This run uses the IHP SG13G2 PDK with a modified .lib file. The gates' delay, capacitance and power values were changed, so the results differ from those of the original IHP SG13G2. The other PDK files (.lef, .gds, wire RC) are unchanged.

**src/rtl/event_counter.sv**
```systemverilog
// Up/down event counter fed by two asynchronous pulse inputs, with a programmable
// upper limit, wrap-or-saturate behaviour at the limits and a synchronous load.
module event_counter #(
    parameter int WIDTH       = 8,
    parameter int MODE_SAT    = 0,
    parameter int SYNC_STAGES = 2,
    parameter int EDGE_DETECT = 1
) (
    input  logic             clk,
    input  logic             rst,
    input  logic             impulse_up,
    input  logic             impulse_down,
    input  logic             load,
    input  logic [WIDTH-1:0] load_value,
    input  logic [WIDTH-1:0] max_value,
    output logic [WIDTH-1:0] count,
    output logic             wrap,
    output logic             at_max,
    output logic             at_zero
);
    // In edge mode the chains reset high so an input held through reset is not an event.
    localparam logic             SYNC_RST = (EDGE_DETECT != 0) ? 1'b1 : 1'b0;
    localparam logic [WIDTH-1:0] ZERO     = {WIDTH{1'b0}};
    localparam logic [WIDTH-1:0] ONE      = {{(WIDTH-1){1'b0}}, 1'b1};

    logic [SYNC_STAGES-1:0] sync_up_q;
    logic [SYNC_STAGES-1:0] sync_dn_q;
    logic                   prev_up_q;
    logic                   prev_dn_q;
    logic                   ev_up_s;
    logic                   ev_dn_s;
    logic [WIDTH-1:0]       count_q;
    logic [WIDTH-1:0]       count_d;
    logic                   wrap_q;
    logic                   wrap_d;

    // Synchroniser chains plus one-cycle history of their outputs
    always_ff @(posedge clk or posedge rst) begin
        if (rst) begin
            sync_up_q <= {SYNC_STAGES{SYNC_RST}};
            sync_dn_q <= {SYNC_STAGES{SYNC_RST}};
            prev_up_q <= SYNC_RST;
            prev_dn_q <= SYNC_RST;
        end else begin
            sync_up_q[0] <= impulse_up;
            sync_dn_q[0] <= impulse_down;
            for (int i = 1; i < SYNC_STAGES; i++) begin
                sync_up_q[i] <= sync_up_q[i-1];
                sync_dn_q[i] <= sync_dn_q[i-1];
            end
            prev_up_q <= sync_up_q[SYNC_STAGES-1];
            prev_dn_q <= sync_dn_q[SYNC_STAGES-1];
        end
    end

    assign ev_up_s = (EDGE_DETECT != 0) ? (sync_up_q[SYNC_STAGES-1] & ~prev_up_q)
                                        : sync_up_q[SYNC_STAGES-1];
    assign ev_dn_s = (EDGE_DETECT != 0) ? (sync_dn_q[SYNC_STAGES-1] & ~prev_dn_q)
                                        : sync_dn_q[SYNC_STAGES-1];

    // Next count and wrap flag; limit compares come first so nothing overflows WIDTH
    always_comb begin
        count_d = count_q;
        wrap_d  = 1'b0;
        if (load) begin
            if (load_value > max_value) begin
                count_d = max_value;
            end else begin
                count_d = load_value;
            end
        end else if (ev_up_s && ev_dn_s) begin
            count_d = count_q;
        end else if (ev_up_s) begin
            if (count_q < max_value) begin
                count_d = count_q + ONE;
            end else begin
                wrap_d  = 1'b1;
                count_d = (MODE_SAT != 0) ? max_value : ZERO;
            end
        end else if (ev_dn_s) begin
            if (count_q == ZERO) begin
                wrap_d  = 1'b1;
                count_d = (MODE_SAT != 0) ? ZERO : max_value;
            end else if (count_q > max_value) begin
                count_d = max_value;
            end else begin
                count_d = count_q - ONE;
            end
        end else begin
            count_d = count_q;
        end
    end

    // Counter and wrap pulse registers
    always_ff @(posedge clk or posedge rst) begin
        if (rst) begin
            count_q <= ZERO;
            wrap_q  <= 1'b0;
        end else begin
            count_q <= count_d;
            wrap_q  <= wrap_d;
        end
    end

    assign count   = count_q;
    assign wrap    = wrap_q;
    assign at_max  = (count_q == max_value);
    assign at_zero = (count_q == ZERO);

endmodule

```
**config.mk**
```make
export PLATFORM = ihp-sg13g2
export DESIGN_NAME = event_counter
export DESIGN_NICKNAME = d
export VERILOG_FILES = /design/src/rtl/event_counter.sv
export SDC_FILE = /design/constraint.sdc
export NUM_CORES = 1
export LEC_CHECK = 0
export ABC_AREA = 1
export BUFFER_PORTS_ARGS = -buffer_cell sg13g2_buf_4
export CORE_MARGIN = 20
export CORE_UTILIZATION = 40
export CTS_BUF_LIST = sg13g2_buf_4 sg13g2_buf_8 sg13g2_buf_16
export CTS_CLUSTER_SIZE = 8
export DETAILED_ROUTE_END_ITERATION = 10
export LIB_FILES = /design/modified/sg13g2_stdcell_typ_1p20V_25C.lib
export SYNTH_ARGS = -nofsm -noshare
export SYNTH_HDL_FRONTEND = slang
export SYNTH_SLANG_ARGS = --single-unit
```
**constraint.sdc**
```tcl
create_clock -name clk -period 3.3 [get_ports clk]
set_clock_uncertainty 0.1 [all_clocks]
set_input_delay 0.165 -clock clk [delete_from_list [all_inputs] [get_ports clk]]
set_output_delay 0.165 -clock clk [all_outputs]
set_load 0.02 [all_outputs]
```
**ihp-sg13g2_excerpts/config.mk**
```make
# Excerpt of ihp-sg13g2/config.mk
# A value set with ?= is a default, which the design's own settings replace.
export DONT_USE_CELLS += \
sg13g2_lgcp_1 \
sg13g2_sighold \
sg13g2_slgcp_1 \
sg13g2_dfrbp_2
export IO_PLACER_V ?= Metal2
export IO_PLACER_H ?= Metal3
export CORE_MARGIN ?= 17.5
export PLACE_DENSITY ?= 0.65
export MIN_ROUTING_LAYER    ?= Metal2
export MAX_ROUTING_LAYER    ?= Metal5
```
**ihp-sg13g2_excerpts/tech.lef**
```lef
# Excerpt of ihp-sg13g2/lef/sg13g2_tech.lef
LAYER Metal1
  TYPE ROUTING ;
  DIRECTION HORIZONTAL ;
  PITCH 0.42 ;
  WIDTH 0.16 ;
END Metal1
LAYER Metal2
  TYPE ROUTING ;
  DIRECTION VERTICAL ;
  PITCH 0.48 ;
  WIDTH 0.20 ;
END Metal2
LAYER Metal3
  TYPE ROUTING ;
  DIRECTION HORIZONTAL ;
  PITCH 0.42 ;
  WIDTH 0.20 ;
END Metal3
LAYER Metal4
  TYPE ROUTING ;
  DIRECTION VERTICAL ;
  PITCH 0.48 ;
  WIDTH 0.20 ;
END Metal4
LAYER Metal5
  TYPE ROUTING ;
  DIRECTION HORIZONTAL ;
  PITCH 0.42 ;
  WIDTH 0.20 ;
END Metal5
# Excerpt of ihp-sg13g2/lef/sg13g2_stdcell.lef
SITE CoreSite
  CLASS CORE ;
  SIZE 0.48 BY 3.78 ;
END CoreSite
```
**ihp-sg13g2_excerpts/setRC.tcl**
```tcl
# Excerpt of ihp-sg13g2/setRC.tcl
# Resistance in kohm and capacitance in pF, per um of wire. Final timing uses extracted values instead.
set_layer_rc -layer Metal2 -resistance 2.53519E-03 -capacitance 1.69121E-04
set_layer_rc -layer Metal3 -resistance 1.54329E-03 -capacitance 1.82832E-04
set_layer_rc -layer Metal4 -resistance 6.31424E-04 -capacitance 1.66454E-04
set_layer_rc -layer Metal5 -resistance 6.84051E-04 -capacitance 8.57431E-05
set_wire_rc -signal -resistance 2.07259E-03 -capacitance 1.73072E-04
set_wire_rc -clock -resistance 2.48603E-03 -capacitance 1.44812E-04
```
**ihp-sg13g2_excerpts/modified/cells.lib**
```liberty
/* modified .lib: these are not the original PDK's values */
/* An excerpt, not the whole library; the values are the modified ones that the flow read. Cells:
   for some kinds of gate, the type with the most instances after synthesis of the first run. Some
   cells of the worst setup path after layout of the first run are included. Delay tables are given
   for some arcs of that path, cut to the rows and columns near its slews and loads. Of an arc's
   conditions, only those that set its delay on the path are kept. The other tables are samples, cut
   to their first index points. Other cells, attributes and tables are omitted. */
/* /design/modified/sg13g2_stdcell_typ_1p20V_25C.lib (modified) */
library (sg13g2_stdcell_typ_1p20V_25C) {
  delay_model : table_lookup;
  capacitive_load_unit (1,pf);
  leakage_power_unit : "1pW";
  time_unit : "1ns";
  voltage_unit : "1V";
  nom_voltage : 1.2;
  power_lut_template (POWER_7x7ds1) {
    variable_1 : input_transition_time;
    variable_2 : total_output_net_capacitance;
  }
  lu_table_template (TIMING_DELAY_7x7ds1) {
    variable_1 : input_net_transition;
    variable_2 : total_output_net_capacitance;
  }
  power_lut_template (passive_POWER_7x1ds1) {
    variable_1 : input_transition_time;
  }
  cell (sg13g2_a21oi_1) {
    area : 9.072;
    cell_leakage_power : 144.241;
    pin (Y) {
      direction : "output";
      function : "!((A1*A2)+B1)";
      internal_power () {
        related_pin : "B1";
        rise_power (POWER_7x7ds1) {
          index_1 ("0.0186, 0.0966, 0.174");
          index_2 ("0.001, 0.0234, 0.039");
          values ( \
            "0.00275597, 0.00330585, 0.00325512", \
            "0.00268293, 0.00300001, 0.00305904", \
            "0.00287217, 0.00290594, 0.00297906" \
          );
        }
      }
    }
    pin (A1) {
      direction : "input";
      capacitance : 0.00319476;
    }
    pin (A2) {
      direction : "input";
      capacitance : 0.00323246;
    }
    pin (B1) {
      direction : "input";
      capacitance : 0.00305099;
    }
  }
  cell (sg13g2_a21oi_2) {
    area : 14.5152;
    pin (Y) {
      direction : "output";
      function : "!((A1*A2)+B1)";
      timing () {
        related_pin : "B1";
        timing_sense : negative_unate;
        timing_type : combinational;
        when : "(A1 * !A2)";
        cell_fall (TIMING_DELAY_7x7ds1) {
          index_1 ("0.0966, 0.174, 0.3294, 0.6408");
          index_2 ("0.001, 0.0468, 0.078");
          values ( \
            "0.0319645, 0.0971903, 0.127671", \
            "0.0403331, 0.125049, 0.160888", \
            "0.0504483, 0.166717, 0.212676", \
            "0.0639747, 0.227925, 0.290732" \
          );
        }
      }
    }
    pin (A1) {
      direction : "input";
      capacitance : 0.00616182;
    }
    pin (A2) {
      direction : "input";
      capacitance : 0.0064451;
    }
    pin (B1) {
      direction : "input";
      capacitance : 0.00597852;
    }
  }
  cell (sg13g2_and2_1) {
    area : 9.072;
    cell_leakage_power : 121.097;
    pin (X) {
      direction : "output";
      function : "(A*B)";
      timing () {
        related_pin : "A";
        timing_sense : positive_unate;
        timing_type : combinational;
        cell_rise (TIMING_DELAY_7x7ds1) {
          index_1 ("0.0186, 0.0966, 0.174");
          index_2 ("0.001, 0.0234");
          values ( \
            "0.0583418, 0.118872", \
            "0.0866687, 0.148056", \
            "0.105258, 0.167372" \
          );
        }
      }
    }
    pin (A) {
      direction : "input";
      capacitance : 0.00254256;
    }
    pin (B) {
      direction : "input";
      capacitance : 0.00253612;
    }
  }
  cell (sg13g2_buf_1) {
    area : 7.2576;
    pin (X) {
      direction : "output";
      function : "A";
      timing () {
        related_pin : "A";
        timing_sense : positive_unate;
        timing_type : combinational;
        cell_fall (TIMING_DELAY_7x7ds1) {
          index_1 ("0.0186, 0.0966, 0.174");
          index_2 ("0.0234, 0.039");
          values ( \
            "0.0852339, 0.112791", \
            "0.112287, 0.139897", \
            "0.129137, 0.156832" \
          );
        }
      }
    }
    pin (A) {
      direction : "input";
      capacitance : 0.00248973;
    }
  }
  cell (sg13g2_buf_2) {
    area : 9.072;
    cell_leakage_power : 192.438;
    pin (X) {
      direction : "output";
      function : "A";
    }
    pin (A) {
      direction : "input";
      capacitance : 0.00288119;
    }
  }
  cell (sg13g2_dfrbpq_1) {
    area : 48.9888;
    cell_leakage_power : 607.514;
    pin (Q) {
      direction : "output";
      function : "IQ";
      timing () {
        related_pin : "CLK";
        timing_sense : non_unate;
        timing_type : rising_edge;
        cell_fall (TIMING_DELAY_7x7ds1) {
          index_1 ("0.0186, 0.0966, 0.174");
          index_2 ("0.0234, 0.039");
          values ( \
            "0.267671, 0.311976", \
            "0.315972, 0.360452", \
            "0.348297, 0.392728" \
          );
        }
      }
    }
    pin (CLK) {
      direction : "input";
      capacitance : 0.00279738;
      internal_power () {
        rise_power (passive_POWER_7x1ds1) {
          index_1 ("0.0186, 0.0966, 0.174");
          values ( \
            "0.0156865, 0.0151379, 0.0151754" \
          );
        }
      }
    }
    pin (D) {
      direction : "input";
      capacitance : 0.00143382;
    }
    pin (RESET_B) {
      direction : "input";
      capacitance : 0.00513753;
    }
    ff (IQ,IQN) {
      clear : "RESET_B'";
      clocked_on : "CLK";
      next_state : "D";
    }
  }
  cell (sg13g2_inv_1) {
    area : 5.4432;
    cell_leakage_power : 52.9227;
    pin (Y) {
      direction : "output";
      function : "!(A)";
      timing () {
        related_pin : "A";
        timing_sense : negative_unate;
        timing_type : combinational;
        cell_fall (TIMING_DELAY_7x7ds1) {
          index_1 ("0.0186, 0.0966");
          index_2 ("0.001, 0.0234");
          values ( \
            "0.0141175, 0.0512252", \
            "0.0281758, 0.0836735" \
          );
        }
      }
    }
    pin (A) {
      direction : "input";
      capacitance : 0.00243733;
    }
  }
  cell (sg13g2_nand2_1) {
    area : 7.2576;
    cell_leakage_power : 91.8075;
    pin (Y) {
      direction : "output";
      function : "!(A*B)";
    }
    pin (A) {
      direction : "input";
      capacitance : 0.0026262;
    }
    pin (B) {
      direction : "input";
      capacitance : 0.00271009;
    }
  }
  cell (sg13g2_nand2_2) {
    area : 10.8864;
    pin (Y) {
      direction : "output";
      function : "!(A*B)";
      timing () {
        related_pin : "A";
        timing_sense : negative_unate;
        timing_type : combinational;
        cell_fall (TIMING_DELAY_7x7ds1) {
          index_1 ("0.0186, 0.0966, 0.174");
          index_2 ("0.001, 0.0468, 0.078");
          values ( \
            "0.0377522, 0.174742, 0.26518", \
            "0.0661833, 0.231044, 0.32258", \
            "0.0822248, 0.279946, 0.377098" \
          );
        }
      }
    }
    pin (A) {
      direction : "input";
      capacitance : 0.00508837;
    }
    pin (B) {
      direction : "input";
      capacitance : 0.00519895;
    }
  }
  cell (sg13g2_nor2_1) {
    area : 7.2576;
    cell_leakage_power : 63.8511;
    pin (Y) {
      direction : "output";
      function : "!(A+B)";
      internal_power () {
        related_pin : "B";
        rise_power (POWER_7x7ds1) {
          index_1 ("0.0186, 0.0966, 0.174");
          index_2 ("0.001, 0.0234");
          values ( \
            "0.00246908, 0.0029309", \
            "0.00237688, 0.00265092", \
            "0.0025472, 0.00262647" \
          );
        }
      }
    }
    pin (A) {
      direction : "input";
      capacitance : 0.00367922;
    }
    pin (B) {
      direction : "input";
      capacitance : 0.00353206;
    }
  }
  cell (sg13g2_nor2_2) {
    area : 10.8864;
    pin (Y) {
      direction : "output";
      function : "!(A+B)";
      timing () {
        related_pin : "B";
        timing_sense : negative_unate;
        timing_type : combinational;
        cell_rise (TIMING_DELAY_7x7ds1) {
          index_1 ("0.0186, 0.0966, 0.174, 0.3294");
          index_2 ("0.001, 0.0234");
          values ( \
            "0.0319927, 0.102297", \
            "0.0531324, 0.137239", \
            "0.0640104, 0.166461", \
            "0.0790962, 0.211147" \
          );
        }
      }
    }
    pin (A) {
      direction : "input";
      capacitance : 0.00702202;
    }
    pin (B) {
      direction : "input";
      capacitance : 0.00678123;
    }
  }
  cell (sg13g2_o21ai_1) {
    area : 9.072;
    cell_leakage_power : 146.902;
    pin (Y) {
      direction : "output";
      function : "!((A1+A2)*B1)";
      timing () {
        related_pin : "A1";
        timing_sense : negative_unate;
        timing_type : combinational;
        cell_rise (TIMING_DELAY_7x7ds1) {
          index_1 ("0.0186, 0.0966");
          index_2 ("0.001, 0.0234");
          values ( \
            "0.0848887, 0.284006", \
            "0.121092, 0.325161" \
          );
        }
      }
    }
    pin (A1) {
      direction : "input";
      capacitance : 0.00407958;
    }
    pin (A2) {
      direction : "input";
      capacitance : 0.00404213;
    }
    pin (B1) {
      direction : "input";
      capacitance : 0.00388365;
    }
  }
  cell (sg13g2_xnor2_1) {
    area : 14.5152;
    cell_leakage_power : 140.232;
    pin (Y) {
      direction : "output";
      function : "!(A^B)";
      timing () {
        related_pin : "A";
        timing_sense : non_unate;
        timing_type : combinational;
        cell_rise (TIMING_DELAY_7x7ds1) {
          index_1 ("0.0186, 0.0966, 0.174");
          index_2 ("0.001, 0.0234, 0.039");
          values ( \
            "0.0652753, 0.223698, 0.331616", \
            "0.0983254, 0.2623, 0.370655", \
            "0.118857, 0.29564, 0.404932" \
          );
        }
      }
    }
    pin (A) {
      direction : "input";
      capacitance : 0.00697102;
    }
    pin (B) {
      direction : "input";
      capacitance : 0.0063095;
    }
  }
}
```
Results with the modified .lib:
## Use of the excerpt's cells after synthesis of the first run

Cells by type:

| cell | count | area of all instances (µm²) |
|---|---|---|
| inv_1 | 66 | 359.3 |
| nor2_1 | 58 | 420.9 |
| a21oi_1 | 42 | 381.0 |
| dfrbpq_1 | 15 | 734.8 |
| nand2_1 | 14 | 101.6 |
| a21oi_2 | 7 | 101.6 |
| xnor2_1 | 6 | 87.1 |
| nand2_2 | 4 | 43.5 |
| nor2_2 | 2 | 21.8 |
| and2_1 | 1 | 9.1 |
| buf_2 | 1 | 9.1 |
| o21ai_1 | 1 | 9.1 |
| buf_1 | 1 | 7.3 |
| types not in the excerpt (7) | 37 | 380.8 |
| total | 255 | 2666.9 |

## Slew, load and delay along the final worst setup path of the first run

With extracted wires. A load is pins plus wire; the timer also models wire resistance, so a delay can differ from the table's value at that load.

| launch | value |
|---|---|
| path type | reg-to-reg |
| launch clock arrival | 0.1392 ns |

Arc by arc:

| cell | pins | edges | wire delay to the input (ns) | input slew (ns) | fanout | output load (pF) | arc delay (ns) | arrival at the output (ns) |
|---|---|---|---|---|---|---|---|---|
| dfrbpq_1 | CLK -> Q | rise -> fall | 0.0000 | 0.0289 | 6 | 0.0355 | 0.3082 | 0.4473 |
| nor3_2 | B -> Y | fall -> rise | 0.0003 | 0.1459 | 3 | 0.0179 | 0.1835 | 0.6311 |
| nand2_2 | A -> Y | rise -> fall | 0.0002 | 0.1583 | 2 | 0.0188 | 0.1530 | 0.7843 |
| nor2_2 | B -> Y | fall -> rise | 0.0004 | 0.1186 | 2 | 0.0116 | 0.0983 | 0.8829 |
| nand2_2 | A -> Y | rise -> fall | 0.0001 | 0.0806 | 3 | 0.0183 | 0.1203 | 1.0034 |
| nor3_2 | C -> Y | fall -> rise | 0.0001 | 0.0990 | 3 | 0.0221 | 0.1733 | 1.1768 |
| a21oi_2 | B1 -> Y | rise -> fall | 0.0003 | 0.1816 | 5 | 0.0251 | 0.0860 | 1.2632 |
| buf_1 | A -> X | fall -> fall | 0.0002 | 0.0746 | 6 | 0.0298 | 0.1158 | 1.3792 |
| nand2_1 | A -> Y | fall -> rise | 0.0002 | 0.0776 | 1 | 0.0040 | 0.0670 | 1.4464 |
| a21oi_1 | A2 -> Y | rise -> fall | 0.0000 | 0.0515 | 1 | 0.0050 | 0.0594 | 1.5058 |
| nor2b_1 | A -> Y | fall -> rise | 0.0000 | 0.0440 | 1 | 0.0033 | 0.0583 | 1.5642 |
| inv_1 | A -> Y | rise -> fall | 0.0000 | 0.0510 | 1 | 0.0071 | 0.0320 | 1.5963 |
| a21oi_2 | A1 -> Y | fall -> rise | 0.0001 | 0.0234 | 1 | 0.0041 | 0.0432 | 1.6395 |

| at the end point | value |
|---|---|
| arrival time | 1.6395 ns |
| required time | 3.1893 ns |
| path slack | 1.5498 ns |

Results with the modified .lib:
==> results by group, run 1 <==
Flow run
  • MaxCap Viol Count: 0

Detailed routing
  • Routed wl Metal4: around 170 um
  • Metal2 wire length: 3010 um
  • DR top layer: Metal4
  • Routed Antenna Nets: 0
  • Vias post-DR: 1,574
  • Average wire per standard cell: between 15 and 20 um
  • Detailed Route Iter0 Violations: slightly above 60
  • Drc violations: 0
  • Drt via density: between 5 and 6
  • WL Metal3: between 2000 and 3000 um
  • Final WL: about 5800 um
  • First-pass DRT Iterations: 4

Critical path
  • Critical path's largest stage delay: 0.31 ns
  • Worst Path Required: approximately 3.2 ns
  • Critical Path AT: 1.64 ns
  • Critical Path Sink: count[3]
  • Worst r2r src: count[1]
  • Crit path from: count[1]
  • Startpoint Class: register
  • Cells on worst reg2reg path: 12
  • Worst-path maximum fanout: 6
  • Crit path max-delay cell type: dfrbpq_1
  • Critical path capture point type: register
  • Worst Setup Path Type: reg -> reg
  • R2R setup slack: 1.55 ns
  • Reg2reg end: count[3]
  • CP cell instances: nor3_2, nand2_2, nor2_2, nand2_2, nor3_2, a21oi_2, buf_1, nand2_1, a21oi_1, nor2b_1, inv_1, a21oi_2

Yosys
  • Post-synthesis register bit count: 15
  • Post-Syn Instances: 255
  • Mapped cell area: approximately 2700 um^2
  • Synthesis warning total: 1
  • Yosys top cell area share: roughly 28%
  • Largest area contributor in the netlist: dfrbpq_1
  • Top post-synthesis cells by area: dfrbpq_1, nor2_1, a21oi_1
  • Cell variety after synth: 20
  • Synthesized net count: 276
  • Most frequent cell after synthesis: inv_1
  • Primary FF master, synth: dfrbpq_1
  • Synth cell count leaders: inv_1, nor2_1, a21oi_1
  • Register area share after synthesis: 27.6%
  • Avg Inst Size Synth: between 10 and 15 um^2

STA
  • Max-fanout violation count: 0
  • Finish-stage setup viols: 0
  • WHS: a little under 0.03 ns
  • Worst-Margin Slew: ~0.25 ns
  • Slew Limit Fails: 0
  • Unrepaired setup endpoints after global routing: false
  • Fmax: ~0.57 GHz
  • Final Hold Vio Count: 0
  • Setup total negative slack: 0 ns
  • Tmin final: about 1.8 ns
  • Period utilization: a little over half
  • Max-Slew Margin vs Limit: about nine tenths

Finish
  • Core Util, Final: between 50% and 60%
  • Nets: between 300 and 400
  • Layout area overhead: 20.8%
  • Share of layout cells above drive strength 1: roughly 18%
  • Diodes inserted: 0
  • # fillers: 394

Power
  • Pleak: ~180 nW
  • Design internal power: 0.564 mW
  • Sw Ratio: between 20 and 30%
  • Switching pwr: approximately 0.22 mW
  • Clock power frac: 13.5%
  • Reg power frac: 53.2%
  • P per Cell Area: between 200 and 250 nW/um^2
  • Combinational power share: between 30% and 40%
  • Peak supply drop: around 2.7 mV

Global route
  • Pin count of the biggest net entering global routing: 9
  • First-pass GRT wire length: ~9500 um
  • Number of antenna violations at the first check in global routing: 0
  • Total congestion overflow: 0
  • Total GRT Usage: slightly below 6%
  • Vias in the first global route: between 1,500 and 2,000

Clock tree
  • Resized Gates After CTS: 0
  • Root Buffer: buf_4
  • Number of H-tree levels: 2
  • Deepest clock path buffer count: 2
  • CTS tree: built
  • Post-CTS Setup Inserts: 0
  • CTS Buf Count: 5
  • Clock sink total: 15
  • Clock slew at reported path FFs: approximately 0.030 ns
  • Hold_buf cts: 0
  • Clk Latency, worst-skew pair: 0.14 ns

Placement
  • IO Port Bufs: 31
  • Post-DP HPWL: just under 5000 um
  • RePlAce Congestion: between 0.4 and 0.5

Worst hold path
  • Worst min path class: in -> reg

Run status
  • Outcome: finished, final reports clean

Floorplan
  • Tapcells: 0
  • Chip Width: roughly 120 um
  • Core area: just over 6000 um^2
  • Rows: 20
  • IO Count: 32
  • Die Height: roughly 120 um
  • Initial core utilization: approximately 43%
  • Full die area: about 15,000 um^2
power by group through the flow:
stage | Sequential, mW | Combinational [mW] | Clock [mW]
after floorplan | 0.425 | 0.169 | 0
after global placement | 0.419 | 0.259 | 0
after detailed placement | 0.419 | 0.261 | 0
after CTS | 0.417 | 0.262 | 0.110
after global routing | 0.420 | 0.291 | 0.118
final | 0.417 | 0.261 | 0.106
cell type report:
| cell class | instances | area [um^2] | area share, % |
|---|---|---|---|
| clock inverters | 1 | 5.44 | 0.169 |
| inverters | 67 | 370 | 11.5 |
| flip-flops and latches | 15 | 735 | 22.8 |
| multi-input cells | 171 | 1550 | 48.0 |
| clock buffers | 5 | 72.6 | 2.25 |
| repair buffers | 37 | 494 | 15.3 |
worst min path at each step:
stage	startpoint	slack, ns	to	cells after the start
6_report	impulse_up	0.03	sync_up_q[0]	2
5_1_grt	impulse_up	0.02	sync_up_q[0]	2
4_1_cts	impulse_up	0.02	sync_up_q[0]	2
3_5_place_dp	sync_up_q[0]	0.14	sync_up_q[1]	0
3_3_place_gp	sync_dn_q[0]	0.14	sync_dn_q[1]	0
2_1_floorplan	impulse_down	0.12	sync_dn_q[0]	1
worst max-delay path, delay by kind of cell (launching register included):
kind / cells / cell delay [ns]
buffers and inverters: 2 / 0.15
AND/OR/NAND/NOR: 7 / 0.85
AO/OA/AOI/OAI: 3 / 0.19
flip-flops: 1 / 0.31
per-layer routing:
metal | up-vias | GRT usage [%]
Metal5 | - | 0
Metal4 | 0 | 0
Metal2 | 669 | 14.7
Metal1 | 881 | -
Metal3 | 24 | 9.51
cell usage in the layout, fill, tap and decap left out:
master	synthesis	final
nor3_1	10	10
o21ai_1	1	1
nand2_1	14	14
nand2_2	4	4
nor2b_1	11	11
buf_1	1	6
nand2b_1	3	3
a22oi_1	7	7
nor3_2	4	4
buf_4	0	36
nor2_1	58	58
a21oi_2	7	7
dfrbpq_1	15	15
inv_1	66	67
nand4_1	1	1
nor2_2	2	2
a21oi_1	42	42
inv_4	1	1
and2_1	1	1
xnor2_1	6	6
registers in the layout, summed over array words and instances, names as in the netlist:
register and count:
count 8, wrap 1, prev_up_q 1, prev_dn_q 1
sync_dn_q 2, sync_up_q 2
stage by stage:
stage,power (mW),area [um^2],instances,setup WS [ns]
floorplan,0.594,2670,255,1.67
global placement,0.678,3140,290,1.56
detailed placement,0.680,3140,290,1.56
CTS,0.790,3220,296,1.54
global route,0.829,3220,296,1.38
finish,0.784,3220,296,1.55
kinds of logic after synthesis:
logic type	synth area share (%)
buffers and inverters	14.5
AND/OR/NAND/NOR	33.4
AO/OA/AOI/OAI	21.3
XOR/XNOR	3.27
flip-flops	27.6
No activity file was read; power rests on OpenSTA's default activity.
==> run 2, diff against run 1 <==
- clock period: 3.3 -> 1.6 ns (I/O delays scaled with it)
Results with the modified .lib:
==> results by group, run 2 (synthesized netlist as in run 1, its figures left out) <==
Finish
  • Commonest cells after routing, fill and taps aside: inv_1, nor2_1, a21oi_1
  • # fillers: 371 (-5.8%)
  • Layout area overhead: 33.5%
  • Commonest non-fill, non-tap cell in the layout: inv_1
  • Max FFs per register: 8 (unchanged)
  • Diodes inserted: 0 (unchanged)
  • Post-Layout Cell Count: 329 (+11%)
  • Share of layout cells above drive strength 1: 22.2% (+3.9 points)
  • Nets: 349 (+9.7%)
  • Core Util, Final: 58.1% (+5.5 points)

Critical path
  • Worst r2r src: count[1]
  • Buf/Inv on CP: 6 (+4)
  • Worst Path Required: 1.51 ns (-1.68 ns)
  • Critical path depth: 15 (+3)
  • Worst-path maximum fanout: 4 (-2)
  • CP cell instances: inv_2, buf_8, nor3_2, nand2_2, nor2_2, nand2_2, nor2_2, xnor2_1, inv_1, a21oi_2, inv_2, a21oi_2, inv_2, a21oi_2, inv_1
  • Critical Path AT: 1.42 ns (-0.22 ns)
  • Startpoint Class: register
  • Cells on worst reg2reg path: 15 (+3)
  • Crit path max-delay cell type: dfrbpq_2
  • Critical path capture point type: register
  • R2R setup slack: 0.09 ns (-1.46 ns)
  • Reg2reg end: count[7]
  • Worst Setup Path Type: reg -> reg
  • Critical path's largest stage delay: 0.26 ns (-0.05 ns)
  • Family with the most delay on the worst path: simple AND/OR/NAND/NOR gates

STA
  • Period utilization: 94.7% (+42 points)
  • Finish-stage setup viols: 0 (unchanged)
  • Final Worst Setup Slack: 0.0850 ns (-1.46 ns)
  • Worst-Margin Slew: 0.176 ns (-0.0760 ns)
  • Final Hold Vio Count: 0 (unchanged)
  • Unrepaired setup endpoints after global routing: true
  • Max-fanout violation count: 0 (unchanged)
  • Setup total negative slack: 0 ns (unchanged)
  • Max-Slew Margin vs Limit: 93.0% (+3.0 points)
  • Tmin final: 1.51 ns (-0.235 ns)
  • Slew Limit Fails: 0 (unchanged)
  • Fmax: 0.660 GHz (+16%)

Detailed routing
  • Drt via density: 5.08 (-4.5%)
  • Final WL: 5960 um (+2.1%)
  • First-pass DRT Iterations: 4 (unchanged)
  • Drc violations: 0 (unchanged)
  • Average wire per standard cell: 18.1 um (-8.2%)
  • Detailed Route Iter0 Violations: 78 (+26%)
  • Vias post-DR: 1,670 (+6.1%)
  • Routed Antenna Nets: 0 (unchanged)

Floorplan
  • Die Height: 122 um (unchanged)
  • Tapcells: 0 (unchanged)
  • Core area: 6130 um^2 (unchanged)
  • Initial core utilization: 43.5% (unchanged)
  • Full die area: 14,800 um^2 (unchanged)
  • IO Count: 32 (unchanged)
  • Chip Width: 122 um (unchanged)
  • Rows: 20 (unchanged)

Global route
  • First-pass GRT wire length: 9680 um (+1.7%)
  • Number of antenna violations at the first check in global routing: 0 (unchanged)
  • Total GRT Usage: 5.83% (-0.057 points)
  • Vias in the first global route: 1,691 (+6.9%)
  • Pin count of the biggest net entering global routing: 9 (unchanged)
  • Total congestion overflow: 0 (unchanged)

Clock tree
  • CTS tree: built
  • Number of H-tree levels: 2 (unchanged)
  • Clock sink total: 15 (unchanged)
  • Clk Latency, worst-skew pair: 0.14 ns (about the same)
  • Clock slew at reported path FFs: 0.03 ns (about the same)
  • Deepest clock path buffer count: 2 (unchanged)
  • Root Buffer: buf_4
  • CTS Buf Count: 5 (unchanged)

Power
  • Sw Ratio: 28.3% (+0.29 points)
  • P per Cell Area: 484 nW/um^2 (+99%)
  • Pleak: 165 nW (-7.0%)
  • Reg power frac: 48.6% (-4.6 points)
  • Switching pwr: 0.489 mW (+120%)
  • Combinational power share: 38.3% (+5.0 points)
  • Clock power frac: 13.1% (-0.4 points)
  • Design internal power: 1.24 mW (+120%)
  • Peak supply drop: 5.35 mV (+95%)

Placement
  • Placed insts: 308 (+6.2%)
  • IO Port Bufs: 31 (unchanged)
  • Post-DP HPWL: 4920 um (+1.7%)
  • Pre-CTS WS: 0.00354 ns (-1.56 ns)
  • RePlAce Congestion: 0.497 (about the same)

Worst hold path
  • Worst min path class: in -> async

Run status
  • Outcome: finished, final reports clean

Flow run
  • MaxCap Viol Count: 0 (unchanged)
-- run 2: how the worst max path moves through the flow --
stage               end  startpoint
5_1_grt        count[6]    count[2]
6_report       count[7]    count[1]
2_1_floorplan  count[2]    count[2]
4_1_cts        count[7]    count[1]
3_5_place_dp   count[7]    count[1]
3_3_place_gp   count[7]    count[1]
-- run 2: repair_timing --
action	4_1_cts	5_1_grt
hold endpoints to repair	3	0
setup buffers	0	10
resized for setup	1	15
setup endpoints to repair	1	8
pin swaps	0	8
hold buffers	3	0
-- run 2: power by group through the flow --
stage                     registers (mW)  clock network (mW)  logic [mW]
after detailed placement           0.845                   0       0.596
after floorplan                    0.882                   0       0.349
after global routing               0.845               0.250       0.726
final                              0.839               0.226       0.660
after CTS                          0.840               0.232       0.605
after global placement             0.843                   0       0.598
-- run 2: routing by layer --
layer	global-route usage [%]	wire length, um	vias to the layer above
Metal4	0	106	0
Metal3	9.51	2730	22
Metal5	0	0	-
Metal2	14.4	3130	703
Metal1	-	-	945
-- run 2: final cells by class --
| cell class | count | area (um^2) | area share, % |
|---|---|---|---|
| clock inverters | 3 | 16.3 | 0.458 |
| flip-flops and latches | 15 | 742 | 20.8 |
| clock buffers | 5 | 72.6 | 2.04 |
| inverters | 67 | 377 | 10.6 |
| multi-input cells | 171 | 1580 | 44.5 |
| repair buffers | 68 | 769 | 21.6 |
-- run 2: metrics by stage --
step | instance area, um^2 | power [mW] | hold slack, ns
3_3_place_gp | 3290 | 1.44 | 0.0885
5_1_grt | 3560 | 1.82 | 0.0926
6_report | 3560 | 1.73 | 0.0981
3_5_place_dp | 3290 | 1.44 | 0.0894
4_1_cts | 3430 | 1.68 | 0.0955
2_1_floorplan | 2670 | 1.23 | 0.0350
-- run 2: worst reg2reg max path, stage delays in order (launching register included) --
cell and delay, ns:
dfrbpq_2 0.26, inv_2 0.03, buf_8 0.06, nor3_2 0.14, nand2_2 0.13, nor2_2 0.11
nand2_2 0.10, nor2_2 0.10, xnor2_1 0.12, inv_1 0.04, a21oi_2 0.05, inv_2 0.02
a21oi_2 0.04, inv_2 0.03, a21oi_2 0.04, inv_1 0.02
==> run 3, diff against run 2 <==
- CORE_MARGIN: 20 -> 30
- RECOVER_POWER: default -> 50
Results with the modified .lib:
==> results by group, run 3 (synthesized netlist as in run 1, its figures left out) <==
Floorplan
  • IO Count: 32 (unchanged)
  • Chip Width: 142 um (+16%)
  • Rows: 21 (+5.0%)
  • Core area: 6440 um^2 (+5.0%)
  • Full die area: 20,100 um^2 (+36%)
  • Tapcells: 0 (unchanged)
  • Die Height: 142 um (+16%)
  • Initial core utilization: 41.4% (-2.1 points)

Critical path
  • Critical Path AT: 1.39 ns (-0.03 ns)
  • Worst Setup Path Type: reg -> reg
  • Worst-path maximum fanout: 4 (unchanged)
  • Startpoint Class: register
  • Critical path capture point type: register
  • Worst Path Required: 1.50 ns (about the same)

Finish
  • Diodes inserted: 0 (unchanged)
  • Area of the multi-input gates: 1570 um^2 (-1.0%)
  • Nets: 340 (-2.6%)
  • # fillers: 406 (+9.4%)
  • Finished Cell Area: 3460 um^2 (-2.9%)
  • Layout area overhead: 29.7%
  • Commonest non-fill, non-tap cell in the layout: inv_1
  • FF/Latch Area: 740 um^2 (-0.24%)
  • Share of layout cells above drive strength 1: 19.4% (-2.8 points)
  • Max FFs per register: 8 (unchanged)
  • Post-Layout Cell Count: 320 (-2.7%)
  • Core Util, Final: 53.7% (-4.3 points)
  • Commonest cells after routing, fill and taps aside: inv_1, nor2_1, a21oi_1

Detailed routing
  • Routed Antenna Nets: 0 (unchanged)
  • Average wire per standard cell: 19.1 um (+5.5%)
  • Vias post-DR: 1,624 (-2.8%)
  • Final WL: 6120 um (+2.6%)
  • Drc violations: 0 (unchanged)
  • Drt via density: 5.08 (about the same)
  • Detailed Route Iter0 Violations: 74 (-5.1%)
  • First-pass DRT Iterations: 4 (unchanged)

STA
  • Max-Slew Margin vs Limit: 92.9% (-0.10 points)
  • Worst-Margin Slew: 0.178 ns (+0.00254 ns)
  • Max-fanout violation count: 0 (unchanged)
  • Fmax: 0.673 GHz (+1.9%)
  • Tmin final: 1.49 ns (-0.0281 ns)
  • Period utilization: 92.9% (-1.8 points)
  • Finish-stage setup viols: 0 (unchanged)
  • WHS: 0.112 ns (+0.0139 ns)
  • Slew Limit Fails: 0 (unchanged)
  • Final Hold Vio Count: 0 (unchanged)
  • Setup total negative slack: 0 ns (unchanged)

Power
  • Pleak: 183 nW (+11%)
  • Peak supply drop: 9.17 mV (+72%)
  • P per Cell Area: 489 nW/um^2 (+1.0%)

Global route
  • Total congestion overflow: 0 (unchanged)
  • Grt Metal4 use: 0% (unchanged)
  • Grt Metal2 use: 9.95% (-4.4 points)
  • Vias in the first global route: 1,666 (-1.5%)
  • Number of antenna violations at the first check in global routing: 0 (unchanged)
  • Pin count of the biggest net entering global routing: 9 (unchanged)
  • First-pass GRT wire length: 9660 um (-0.30%)
  • Metal3 usage in global routing: 7.46% (-2.0 points)
  • GRT Max-Usage Layer: Metal2
  • Total GRT Usage: 4.29% (-1.5 points)

Clock tree
  • Clock sink total: 15 (unchanged)
  • CTS Buf Count: 5 (unchanged)
  • Clk Latency, worst-skew pair: 0.15 ns (about the same)
  • Root Buffer: buf_4
  • Deepest clock path buffer count: 2 (unchanged)
  • CTS tree: built
  • Number of H-tree levels: 2 (unchanged)
  • Clock slew at reported path FFs: 0.03 ns (about the same)

Placement
  • RePlAce Congestion: 0.493 (-0.70%)
  • Area after DPL: 3270 um^2 (-0.61%)
  • IO Port Bufs: 31 (unchanged)
  • Post-DP HPWL: 5040 um (+2.6%)
  • Placed insts: 304 (-1.3%)

Run status
  • Outcome: finished, final reports clean

Flow run
  • MaxCap Viol Count: 0 (unchanged)

Worst hold path
  • Worst min path class: in -> reg
-- run 3: per-layer routing --
layer   part of all wire, %  wire (um)  vias up
Metal1                    -          -      928
Metal2                   53       3240      675
Metal4                  1.6         98        0
Metal5                    0          0        -
Metal3                   45       2790       21
-- run 3: final timing paths --
kind / startpoint / endpoint / slack [ns] / cells past startpoint
min: load_value[7] / count[7] / 0.11 / 5
min reg2reg: sync_dn_q[0] / sync_dn_q[1] / 0.15 / 0
max: count[2] / count[7] / 0.11 / 14
max reg2reg: count[2] / count[7] / 0.11 / 14
min in group asynchronous: rst / count[3] / 0.29 / 2
max in group asynchronous: rst / count[7] / 0.88 / 3
-- run 3: power breakdown --
part           total [mW]  switching (mW)  internal [mW]
combinational       0.624           0.340          0.284
clock               0.230           0.103          0.127
sequential          0.839          0.0322          0.807
total                1.69           0.475           1.22
-- run 3: cell type report --
cell class	count	share of cell area, %
inverter	67	10.7
clock buffer	5	2.10
clock inverter	3	0.472
timing repair buffer	59	20.0
sequential	15	21.4
multi-input combinational	171	45.3
-- run 3: through the flow --
stage | setup slack [ns] | power (mW)
floorplan | 0.00452 | 1.23
global placement | 0.0913 | 1.45
detailed placement | 0.0881 | 1.45
CTS | 0.0620 | 1.69
global route | -0.000434 | 1.79
finish | 0.113 | 1.69
-- run 3: worst max-delay path, stage by stage (launching register included) --
cell	delay [ns]
dfrbpq_2	0.26
inv_1	0.07
nor3_2	0.14
nand2_2	0.11
nor2_2	0.11
nand2_2	0.10
nor2_2	0.09
xnor2_1	0.12
inv_1	0.04
a21oi_1	0.05
inv_1	0.02
a21oi_1	0.05
inv_1	0.02
a21oi_1	0.05
inv_1	0.02
-- run 3: repair_timing --
item                                   CTS  global route
hold buffers                             3             0
setup buffers                            0             5
resized for setup                        0             8
endpoints found under the hold margin    3             0
setup endpoints to repair                0             8
